===== src/rtl/mem_stage_ctrl_pkg.sv =====
// Shared types and widths for the MEM stage controller.
package mem_stage_ctrl_pkg;

    localparam int unsigned DW = 16;
    localparam int unsigned RW = 4;

    typedef enum logic [1:0] {
        ST_IDLE = 2'd0,
        ST_WAIT = 2'd1,
        ST_DONE = 2'd2
    } state_t;

endpackage


===== src/rtl/mem_stage_ctrl_if.sv =====
// Data-memory req/ack bus between the MEM stage (master) and memory (slave).
interface mem_stage_ctrl_if;
    import mem_stage_ctrl_pkg::*;

    logic          bus_req;
    logic          bus_we;
    logic [DW-1:0] bus_addr;
    logic [DW-1:0] bus_wdata;
    logic [DW-1:0] bus_rdata;
    logic          bus_ack;

    modport master (
        output bus_req, bus_we, bus_addr, bus_wdata,
        input  bus_rdata, bus_ack
    );

    modport slave (
        input  bus_req, bus_we, bus_addr, bus_wdata,
        output bus_rdata, bus_ack
    );

endinterface


===== src/rtl/mem_stage_ctrl_mem_wb_reg.sv =====
// MEM/WB pipeline register; bubble forces a non-writing slot and holds data/dest.
module mem_wb_reg
    import mem_stage_ctrl_pkg::*;
(
    input  logic          clk,
    input  logic          rst,
    input  logic          bubble,
    input  logic [DW-1:0] data_d,
    input  logic          wen_d,
    input  logic [RW-1:0] waddr_d,
    output logic [DW-1:0] data_q,
    output logic          wen_q,
    output logic [RW-1:0] waddr_q
);

    always_ff @(posedge clk) begin
        if (rst) begin
            data_q  <= '0;
            wen_q   <= 1'b0;
            waddr_q <= '0;
        end else if (bubble) begin
            wen_q   <= 1'b0;
        end else begin
            data_q  <= data_d;
            wen_q   <= wen_d;
            waddr_q <= waddr_d;
        end
    end

endmodule


===== src/rtl/mem_stage_ctrl.sv =====
// MEM stage: runs the EX/MEM data-memory access over a req/ack bus with timeout,
// stalls the pipeline meanwhile, and feeds the MEM/WB register.
module mem_stage_ctrl
    import mem_stage_ctrl_pkg::*;
#(
    parameter int unsigned   TIMEOUT  = 16,
    parameter logic [DW-1:0] ERR_DATA = 16'h0000
) (
    input  logic            clk,
    input  logic            rst,
    input  logic [DW-1:0]   alu_result,
    input  logic [DW-1:0]   rdata2,
    input  logic            mem_wen,
    input  logic            mem_ren,
    input  logic            mem_to_reg,
    input  logic            reg_wen,
    input  logic [RW-1:0]   reg_waddr,
    mem_stage_ctrl_if.master bus,
    output logic            stall,
    output logic [DW-1:0]   wb_data_out,
    output logic            wb_reg_wen_out,
    output logic [RW-1:0]   wb_reg_waddr_out,
    output logic            mem_err_out
);

    localparam int unsigned  CW      = $clog2(TIMEOUT) + 1;
    localparam logic [CW-1:0] CNT_MAX = CW'(TIMEOUT - 1);

    state_t        state_q, state_d;
    logic [CW-1:0] cnt_q;
    logic          req_q, we_q, err_q, mem_err_q;
    logic [DW-1:0] addr_q, wdata_q, rdata_q;
    logic          mem_op, timeout;
    logic          wb_bubble;
    logic [DW-1:0] wb_data_d;

    assign mem_op  = mem_wen | mem_ren;
    assign timeout = (state_q == ST_WAIT) && !bus.bus_ack && (cnt_q == CNT_MAX);

    always_comb begin
        state_d   = state_q;
        stall     = 1'b0;
        wb_bubble = 1'b1;
        wb_data_d = alu_result;
        case (state_q)
            ST_IDLE: begin
                if (mem_op) begin
                    stall   = 1'b1;
                    state_d = ST_WAIT;
                end else begin
                    wb_bubble = 1'b0;
                end
            end
            ST_WAIT: begin
                stall = 1'b1;
                if (bus.bus_ack || timeout) state_d = ST_DONE;
            end
            ST_DONE: begin
                // EX/MEM is still held this cycle, so its controls describe the finished op
                wb_bubble = 1'b0;
                wb_data_d = (mem_to_reg && !we_q) ? rdata_q : alu_result;
                state_d   = ST_IDLE;
            end
            default: state_d = ST_IDLE;
        endcase
    end

    always_ff @(posedge clk) begin
        if (rst) begin
            state_q   <= ST_IDLE;
            cnt_q     <= '0;
            req_q     <= 1'b0;
            we_q      <= 1'b0;
            addr_q    <= '0;
            wdata_q   <= '0;
            rdata_q   <= '0;
            err_q     <= 1'b0;
            mem_err_q <= 1'b0;
        end else begin
            state_q   <= state_d;
            mem_err_q <= 1'b0;
            case (state_q)
                ST_IDLE: begin
                    if (mem_op) begin
                        req_q   <= 1'b1;
                        we_q    <= mem_wen;
                        addr_q  <= alu_result;
                        wdata_q <= rdata2;
                        cnt_q   <= '0;
                    end
                end
                ST_WAIT: begin
                    if (bus.bus_ack) begin
                        if (!we_q) rdata_q <= bus.bus_rdata;
                        req_q <= 1'b0;
                    end else if (timeout) begin
                        rdata_q <= ERR_DATA;
                        err_q   <= 1'b1;
                        req_q   <= 1'b0;
                    end else begin
                        cnt_q <= cnt_q + CW'(1);
                    end
                end
                ST_DONE: begin
                    mem_err_q <= err_q;
                    err_q     <= 1'b0;
                end
                default: ;
            endcase
        end
    end

    assign bus.bus_req   = req_q;
    assign bus.bus_we    = we_q;
    assign bus.bus_addr  = addr_q;
    assign bus.bus_wdata = wdata_q;
    assign mem_err_out   = mem_err_q;

    mem_wb_reg u_mem_wb_reg (
        .clk     (clk),
        .rst     (rst),
        .bubble  (wb_bubble),
        .data_d  (wb_data_d),
        .wen_d   (reg_wen),
        .waddr_d (reg_waddr),
        .data_q  (wb_data_out),
        .wen_q   (wb_reg_wen_out),
        .waddr_q (wb_reg_waddr_out)
    );

endmodule


===== src/flat_wrapper.sv =====
// flat-port wrapper written by rule: the top's interface ports become plain ports
module mem_stage_ctrl_flat import mem_stage_ctrl_pkg::*;
#(
    parameter int unsigned   TIMEOUT  = 16,
    parameter logic [DW-1:0] ERR_DATA = 16'h0000
)
  (clk, rst, alu_result, rdata2, mem_wen, mem_ren, mem_to_reg, reg_wen, reg_waddr, stall, wb_data_out, wb_reg_wen_out, wb_reg_waddr_out, mem_err_out, bus_bus_req, bus_bus_we, bus_bus_addr, bus_bus_wdata, bus_bus_rdata, bus_bus_ack);
  mem_stage_ctrl_if bus_i ();
  input  logic clk;
  input  logic rst;
  input  logic [DW-1:0] alu_result;
  input  logic [DW-1:0] rdata2;
  input  logic mem_wen;
  input  logic mem_ren;
  input  logic mem_to_reg;
  input  logic reg_wen;
  input  logic [RW-1:0] reg_waddr;
  output logic stall;
  output logic [DW-1:0] wb_data_out;
  output logic wb_reg_wen_out;
  output logic [RW-1:0] wb_reg_waddr_out;
  output logic mem_err_out;
  output wire logic [$bits(bus_i.bus_req)-1:0] bus_bus_req;
  output wire logic [$bits(bus_i.bus_we)-1:0] bus_bus_we;
  output wire logic [$bits(bus_i.bus_addr)-1:0] bus_bus_addr;
  output wire logic [$bits(bus_i.bus_wdata)-1:0] bus_bus_wdata;
  input wire logic [$bits(bus_i.bus_rdata)-1:0] bus_bus_rdata;
  input wire logic [$bits(bus_i.bus_ack)-1:0] bus_bus_ack;
  assign bus_bus_req = bus_i.bus_req;
  assign bus_bus_we = bus_i.bus_we;
  assign bus_bus_addr = bus_i.bus_addr;
  assign bus_bus_wdata = bus_i.bus_wdata;
  assign bus_i.bus_rdata = bus_bus_rdata;
  assign bus_i.bus_ack = bus_bus_ack;
  mem_stage_ctrl #(.TIMEOUT(TIMEOUT), .ERR_DATA(ERR_DATA)) u_core (.clk(clk), .rst(rst), .alu_result(alu_result), .rdata2(rdata2), .mem_wen(mem_wen), .mem_ren(mem_ren), .mem_to_reg(mem_to_reg), .reg_wen(reg_wen), .reg_waddr(reg_waddr), .bus(bus_i), .stall(stall), .wb_data_out(wb_data_out), .wb_reg_wen_out(wb_reg_wen_out), .wb_reg_waddr_out(wb_reg_waddr_out), .mem_err_out(mem_err_out));
endmodule

===== config.mk =====
export PLATFORM = ihp-sg13g2
export DESIGN_NAME = mem_stage_ctrl_flat
export DESIGN_NICKNAME = d
export VERILOG_FILES = /design/src/rtl/mem_stage_ctrl_pkg.sv /design/src/rtl/mem_stage_ctrl_if.sv /design/src/rtl/mem_stage_ctrl_mem_wb_reg.sv /design/src/rtl/mem_stage_ctrl.sv /design/src/flat_wrapper.sv
export SDC_FILE = /design/constraint.sdc
export NUM_CORES = 1
export LEC_CHECK = 0
export ABC_CLOCK_PERIOD_IN_PS = 1360
export BUFFER_PORTS_ARGS = -buffer_cell sg13g2_buf_1
export CAP_MARGIN = 25
export CELL_PAD_IN_SITES_DETAIL_PLACEMENT = 0
export CELL_PAD_IN_SITES_GLOBAL_PLACEMENT = 1
export CORE_MARGIN = 24
export CORE_UTILIZATION = 35
export DETAILED_ROUTE_END_ITERATION = 6
export MAX_ROUTING_LAYER = Metal4
export PLACE_DENSITY = 0.79
export REMOVE_ABC_BUFFERS = 1
export SYNTH_ARGS = -nofsm -noshare
export SYNTH_HDL_FRONTEND = slang
export SYNTH_SLANG_ARGS = --single-unit

===== constraint.sdc =====
create_clock -name clk -period 1.36 [get_ports clk]
set_clock_uncertainty 0.05 [all_clocks]
set_input_delay 0.068 -clock clk [delete_from_list [all_inputs] [get_ports clk]]
set_output_delay 0.068 -clock clk [all_outputs]
set_load 0.02 [all_outputs]

==> results.cfg, run 1 <==
[run_status]
status = finished, violations left
failed_checks = max-fanout violations

[yosys]
yosysSeqAreaShare_pct = 57.2
synth_top_area_share_pct = 57.2
yosysMostFrequentCell = nand2_1
synth_top_cell_by_area = dfrbpq_1
ys_top_cells_by_area = dfrbpq_1, nand2_1, a21oi_1
syn-cell-area_um2 = 6850
yosys_warnings = 1
synth_commonest_cells = nand2_1, dfrbpq_1, a21oi_1
syn_inst = 427
synthFlopType = dfrbpq_1
synth_area_per_cell_um2 = 16.0
synthDistinctLibCells = 26
synth-seq-cells = 80

[sta]
post-route-period-util_pct = 89.0
tightestPinTransition_ps = 313
fmax_mhz = 826
drv_fanout = 1
fin_ws_ps = 150
maxSlewHeadroom_pct = 87.5
rsz0062_at_grt = no
min_period_ps = 1210
setup_viol = 0
hold_viol_final = 0
slew_viol_final = 0

[pwr]
p_sw_mw = 1.19
vdd_drop_max_mv = 11.5
total_power_mw = 6.61
p_comb_share_pct = 10.1
p_sw_share_pct = 18.0
internal-power_mw = 5.42
leakage_nw = 624
power_frac_clock_pct = 37.9
power_density_nw_per_um2 = 661
p_seq_share_pct = 52.0

[clock_network]
cts_tree = done
cts_resized = 0
ctsHoldBuffers = 54
cts_max_path_buffers = 2
cts_root_buf = buf_8
h-tree-depth = 4
cts_made_buffers = 17
cts_setup_buffers = 0
clock-sinks = 80
worstSkewPairLatency_ps = 290
path_clk_slew_ps = 30

[global_route]
grt_pass1_wl_mm = 25.8
grt_usage_pct = 8.92
grt.overflow.total = 0
grt_max_degree = 17
grt_antenna_before_repair = 0
grt_pass1_vias = 3833

[detailed_routing]
drt_iter0_markers = 162
viasPerCell = 5.01
first_pass_iters = 4
avgRoutedWirePerCell_um = 23.5
final_antenna_net_count = 0
drc_errors = 0
vias = 3567
wl_mm = 16.7

[critical_path]
critPathKind = input pin to register
start_kind = input pin
crit_path_end_kind = register
path_max_fanout = 8
arrival_ps = 1300
required_ps = 1450

[final_layout]
synthToLayoutAreaGrowth_pct = 45.9
utilization_pct = 52.6
diodes = 0
drive_gt1_share_pct = 4.63
fin_nets = 773
layout.cells.non_filler = 712

[floorplanning]
rows = 36
tap_cells = 0
die_h_um = 188
initial_utilization_pct = 36.0
io_pins = 116
die-area_um2 = 35300
die_w_um = 188
core_region_area_um2 = 19000

[flow_run]
maxCapViolCount = 0

[min_path]
hp-class = input pin to register

[placement]
dp_cells = 640
port_buffers = 115
dp_slack_ps = 165
dp_hpwl_mm = 13.2
place.gp.congestion = 0.670
==> layout make-up <==
type,instances,area (um^2)
inverters,40,220
fillers,1087,9010
repair buffers,218,2120
clock buffers,17,749
tie cells,80,581
multi-input cells,277,2400
flip-flops and latches,80,3920
==> placed cells by master (no fill, tap or decap), types with 2 or more instances in the layout <==
cell             n
nand3_1          2
dfrbpq_1        80
buf_1          151
a22oi_1          3
nor2b_1          2
dlygate4sd3_1   55
buf_2           10
tiehi           80
buf_8            2
nor2_1          22
nand2_1         93
a21oi_1         63
buf_16          16
inv_1           39
and3_1          19
nor3_1          36
and2_1           4
o21ai_1         25
==> power groups by stage <==
stage	combinational (mW)	clock, mW	sequential (mW)
2_1_floorplan	0.226	0	3.53
3_3_place_gp	0.570	0	3.46
3_5_place_dp	0.579	0	3.47
4_1_cts	0.678	2.55	3.44
5_1_grt	0.751	2.64	3.45
6_report	0.666	2.50	3.44
==> worst paths after layout <==
path                                         to  cells past startpoint  slack [ps]       startpoint
setup / recovery  u_core.u_mem_wb_reg.data_q[0]                      7         150          mem_wen
hold / removal                     u_core.err_q                      4          70      bus_bus_ack
setup reg to reg              u_core.rdata_q[4]                      5         160  u_core.cnt_q[2]
hold reg to reg              u_core.mem_err_out                      1         230     u_core.err_q
==> cell families after synthesis <==
family | synth area share [%]
compound gates | 12.3
buf+inv | 7.60
flops | 57.2
other cells | 0.106
simple gates | 22.8
==> routing by layer <==
| metal | GRT usage (%) | vias up | routed length [um] |
|---|---|---|---|
| Metal1 | - | 1952 | - |
| Metal2 | 16.7 | 1583 | 9440 |
| Metal3 | 9.77 | 32 | 7040 |
| Metal4 | 0 | 0 | 258 |
| Metal5 | - | - | 0 |
==> sequential cells by signal, indices dropped and copies added, names as in the netlist, 2 cells and up <==
signal / cells
u_core.bus.bus_addr: 16
u_core.bus.bus_wdata: 16
u_core.rdata_q: 16
u_core.u_mem_wb_reg.data_q: 16
u_core.cnt_q: 5
u_core.u_mem_wb_reg.waddr_q: 4
u_core.state_q: 2
==> stage by stage <==
step,setup TNS (ps),hold WS (ps),instance area [um^2]
after floorplan,-281,70.7,7120
after CTS,0,1.60,9980
after detailed placement,0,179,8350
final,0,71.1,9990
after global routing,0,90.6,9990
after global placement,0,178,8350
==> critical path, stage by stage <==
cell,delay (ps)
dlygate4sd3_1,360
buf_1,80
or2_1,190
a21oi_1,250
buf_1,190
nor2_1,50
nor3_1,120
Power figures use the tool's default switching activity.
==> run 2: changes to the inputs <==
GPL_TIMING_DRIVEN = 0   (was default)
PLACE_DENSITY = default   (was 0.79)
PLACE_DENSITY_LB_ADDON = 0.08   (was default)
==> run 2 against run 1 <==
Power increased by 0.34%. Flip-flop and latch count unchanged. Clock power about the same. Final cell count decreased by 0.70%. Worst hold slack got worse by 33 ps. The flow still finishes with violations (max-fanout violations). Cell area decreased by 0.40%. Utilization decreased by 0.21 points. Register-to-register slack got worse by 40 ps. Setup slack got worse by 32 ps. Largest cell class unchanged. First-iteration DRC count decreased by 11%. Maximum frequency decreased by 2.6%.
==> results.cfg, run 2 (synthesized netlist as in run 1, its figures left out) <==
[sta]
setup_viol = 0
tightestPinTransition_ps = 319
fmax_mhz = 805
slew_viol_final = 0
min_period_ps = 1240
whs_ps = 38.1
hold_viol_final = 0
drv_fanout = 1
maxSlewHeadroom_pct = 87.3
rsz0062_at_grt = no
post-route-period-util_pct = 91.3

[run_status]
failed_checks = max-fanout violations
status = finished, violations left

[critical_path]
crit_top_cell = buf_1
crit_path_end_kind = register
crit_chain = dlygate4sd3_1 > buf_1 > or2_1 > nand2_2 > buf_1 > buf_1 > nand2_1 > a21oi_1
slowest_stage = dlygate4sd3_1
critPathKind = input pin to register
r2r_slack_ps = 120
start_kind = input pin
regToRegEndpoint = u_core.rdata_q[10]
reg2reg_depth = 6
path_buf_inv = 4
crit_family = buffers and inverters
critPathLaunch = mem_wen
path_max_fanout = 8
max_stage_delay_ps = 360
timing.rr.start = u_core.cnt_q[2]
required_ps = 1480
arrival_ps = 1360

[final_layout]
synthToLayoutAreaGrowth_pct = 45.3
diodes = 0
final_common_cell = buf_1
drive_gt1_share_pct = 5.23
fillers = 1140
utilization_pct = 52.4
layout_common_cells = buf_1, nand2_1, dfrbpq_1, tiehi, a21oi_1
fin_nets = 768

[clock_network]
path_clk_slew_ps = 30
cts_made_buffers = 17
h-tree-depth = 4
cts_root_buf = buf_8
clock-sinks = 80
cts_max_path_buffers = 2
cts_tree = done
worstSkewPairLatency_ps = 290

[detailed_routing]
avgRoutedWirePerCell_um = 24.8
viasPerCell = 5.04
drt_iter0_markers = 144
drc_errors = 0
first_pass_iters = 4
final_antenna_net_count = 0
wl_mm = 17.5
vias = 3565

[floorplanning]
rows = 36
die_w_um = 188
tap_cells = 0
die-area_um2 = 35300
die_h_um = 188
io_pins = 116
initial_utilization_pct = 36.0
core_region_area_um2 = 19000

[pwr]
power_density_nw_per_um2 = 666
vdd_drop_max_mv = 5.21
total_power_mw = 6.63
leakage_nw = 617

[global_route]
grt_antenna_before_repair = 0
grt_pass1_vias = 3735
grt.overflow.total = 0
grt_max_degree = 17
grt_pass1_wl_mm = 26.8
grt_usage_pct = 9.55

[min_path]
hold_start = rst
hp-class = input pin to register
hold_depth = 2
holdPathEnd = u_core.bus.bus_we

[placement]
dp_hpwl_mm = 13.5
place.gp.congestion = 0.676
port_buffers = 115

[flow_run]
maxCapViolCount = 0
run 2: changes by cell type in the layout (fill, tap and decap cells not counted), sizes merged:
cell,previous run,this run
buf,180,176
dlygate4sd3,55,54
run 2: cell type report:
cell class,instances,area [um^2],share of cell area [%]
Tie cell,80,581,5.83
Timing Repair Buffer,213,2080,20.9
Clock buffer,17,749,7.53
Sequential cell,80,3920,39.4
Multi-Input combinational cell,277,2410,24.2
Inverter,40,220,2.21
run 2: per-stage QoR:
step | TNS (ps) | cells | cell area, um^2 | worst slack, ps
4_1_cts | 0 | 703 | 9890 | 2.28
2_1_floorplan | -281 | 477 | 7120 | -17.6
3_5_place_dp | -7500 | 633 | 8250 | -543
3_3_place_gp | -44030 | 592 | 7960 | -1250
6_report | 0 | 707 | 9950 | 118
5_1_grt | 0 | 707 | 9950 | 6.43
run 2: worst reg2reg max path, stage delays in order (launching register included):
cell and delay [ps]:
dfrbpq_1 220, nand4_1 180, or3_1 170, a22oi_1 150, buf_8 140, buf_2 140
o21ai_1 80
run 2: what timing repair did:
action                     in CTS  in global routing
pin swaps                       0                  2
cloned                          0                  0
hold buffers                   54                  0
hold endpoints to repair       64                  0
setup buffers                   0                  4
resized for setup               6                 12
setup endpoints to repair      25                 39
run 2: worst max path at each step:
stage                                                to  slack (ps)  cells after the start
after CTS                            u_core.rdata_q[10]           2                      6
after global routing      u_core.u_mem_wb_reg.data_q[0]           6                      6
after detailed placement              u_core.rdata_q[3]        -540                     10
final                           u_core.bus.bus_wdata[3]         120                      8
after global placement               u_core.rdata_q[15]       -1250                      5
after floorplan           u_core.u_mem_wb_reg.data_q[0]         -20                      4
run 2: power breakdown:
part           switching [mW]  total, mW  internal (mW)
registers              0.0501       3.44           3.39
logic                   0.409      0.678          0.269
clock network           0.757       2.52           1.76
total                    1.22       6.63           5.41
run 2: layer usage:
layer / GRT usage (%) / wire, um
Metal2: 17.9 / 9850
Metal3: 10.5 / 7480
Metal4: 0 / 171
Metal5: - / 0
==> run 3: changes to the inputs <==
SETUP_SLACK_MARGIN = 0.2   (was default)
==> run 3 against run 2 <==
The flow still finishes with violations (max-fanout violations). Clock power barely moved. Critical path depth did not move. Die area did not move. Final cell count rose by 2.0%. Sequential power barely moved. Global-route usage barely moved. Via count rose by 2.4%. Count of clock-buffer cells in the layout did not move.
==> results.cfg, run 3 (synthesized netlist as in run 1, its figures left out) <==
[critical_path]
max_stage_delay_ps = 200
crit_path_end_kind = register
r2r_slack_ps = 150
regToRegEndpoint = u_core.rdata_q[13]
arrival_ps = 1350
required_ps = 1500
crit_chain = nand4_1 > or3_1 > a22oi_1 > buf_1 > buf_1 > buf_1 > buf_1 > o21ai_1
timing.rr.start = u_core.cnt_q[2]
crit_path_end = u_core.rdata_q[13]
path_max_fanout = 4
start_kind = register
reg2reg_depth = 8
crit_top_cell = buf_1
slowest_stage = dfrbpq_2
critPathKind = register to register
critPathLaunch = u_core.cnt_q[2]

[floorplanning]
rows = 36
core_region_area_um2 = 19000
io_pins = 116
die-area_um2 = 35300
tap_cells = 0
initial_utilization_pct = 36.0
die_h_um = 188
die_w_um = 188

[final_layout]
layout.cells.non_filler = 721
layout_common_cells = buf_1, nand2_1, tiehi
synthToLayoutAreaGrowth_pct = 49.4
final_common_cell = buf_1
fin_nets = 782
fillers = 1117
drive_gt1_share_pct = 8.46
diodes = 0

[sta]
drv_fanout = 1
slew_viol_final = 0
setup_tns_ps = 0
min_period_ps = 1210
tightestPinTransition_ps = 292
fmax_mhz = 827
maxSlewHeadroom_pct = 88.3
hold_viol_final = 0
setup_viol = 0
post-route-period-util_pct = 89.0
rsz0062_at_grt = yes

[clock_network]
cts_root_buf = buf_8
h-tree-depth = 4
worstSkewPairLatency_ps = 300
cts_made_buffers = 17
path_clk_slew_ps = 30
cts_max_path_buffers = 2
clock-sinks = 80
cts_tree = done

[detailed_routing]
avgRoutedWirePerCell_um = 24.6
vias = 3652
final_antenna_net_count = 0
drt_iter0_markers = 195
metal2_length_mm = 10.0
metal4_length_um = 179
viasPerCell = 5.07
first_pass_iters = 6
metal3WireLength_mm = 7.53
wl_mm = 17.7
drc_errors = 0

[pwr]
leakage_nw = 609
total_power_mw = 6.69
vdd_drop_max_mv = 8.34
power_density_nw_per_um2 = 654

[run_status]
status = finished, violations left
failed_checks = max-fanout violations

[global_route]
grt_antenna_before_repair = 0
grt_pass1_vias = 3752
grt.overflow.total = 0
grt_usage_pct = 9.57
grt_max_degree = 17
grt_pass1_wl_mm = 26.9

[placement]
dp_hpwl_mm = 13.5
place.gp.congestion = 0.676
dp_cells = 633
port_buffers = 115

[flow_run]
maxCapViolCount = 0

[min_path]
hp-class = input pin to register
==> run 3: cell count changes in the layout (fill, tap and decap cells not counted), sizes merged <==
cell and change:
buf +14
==> run 3: timing repair <==
action / in CTS / in global routing
setup buffers: 9 / 8
resized for setup: 26 / 28
pin swaps: 4 / 3
endpoints found under the hold margin: 64 / 0
hold buffers: 54 / 0
endpoints found under the setup margin: 63 / 58
==> run 3: cell type report <==
type | instances | area [um^2] | share of cell area [%]
Clock buffer | 17 | 749 | 7.32
Inverter | 40 | 220 | 2.15
Multi-Input combinational cell | 277 | 2420 | 23.7
Sequential cell | 80 | 3930 | 38.4
Tie cell | 80 | 581 | 5.67
Timing Repair Buffer | 227 | 2330 | 22.8
==> run 3: power by group <==
part	internal, mW	switching (mW)
sequential	3.39	0.0504
combinational	0.311	0.420
clock	1.76	0.762
total	5.46	1.23
==> run 3: metrics by stage <==
| step | hold slack, ps | worst slack (ps) | util (%) | instance area (um^2) |
|---|---|---|---|---|
| floorplan | 70.7 | -17.6 | - | 7120 |
| global placement | 176 | -1250 | 41.9 | 7960 |
| detailed placement | 178 | -543 | 43.4 | 8250 |
| CTS | 51.7 | 186 | 52.8 | 10000 |
| global route | 98.3 | 123 | 53.8 | 10200 |
| finish | 71.8 | 150 | 53.8 | 10200 |
==> run 3: critical path, delay by kind of cell (launching register included) <==
family	cells	cell delay, ps
AND/OR/NAND/NOR	2	350
buffers and inverters	4	310
flip-flops	1	200
AO/OA/AOI/OAI	2	200
==> run 3: per-layer routing <==
metal | track usage (%) | vias to the layer above | part of all wire, %
Metal5 | - | - | 0
Metal4 | 0 | 0 | 1.0
Metal3 | 10.5 | 31 | 42
Metal2 | 17.9 | 1648 | 57
Metal1 | - | 1973 | -
==> run 3: worst min path at each step <==
stage / startpoint / endpoint / depth (start not counted)
4_1_cts: bus_bus_ack / u_core.err_q / 4
3_3_place_gp: bus_bus_rdata[7] / u_core.rdata_q[7] / 3
2_1_floorplan: rst / u_core.bus.bus_addr[0] / 1
6_report: rst / u_core.bus.bus_we / 3
3_5_place_dp: bus_bus_rdata[13] / u_core.rdata_q[13] / 3
5_1_grt: bus_bus_ack / u_core.err_q / 4
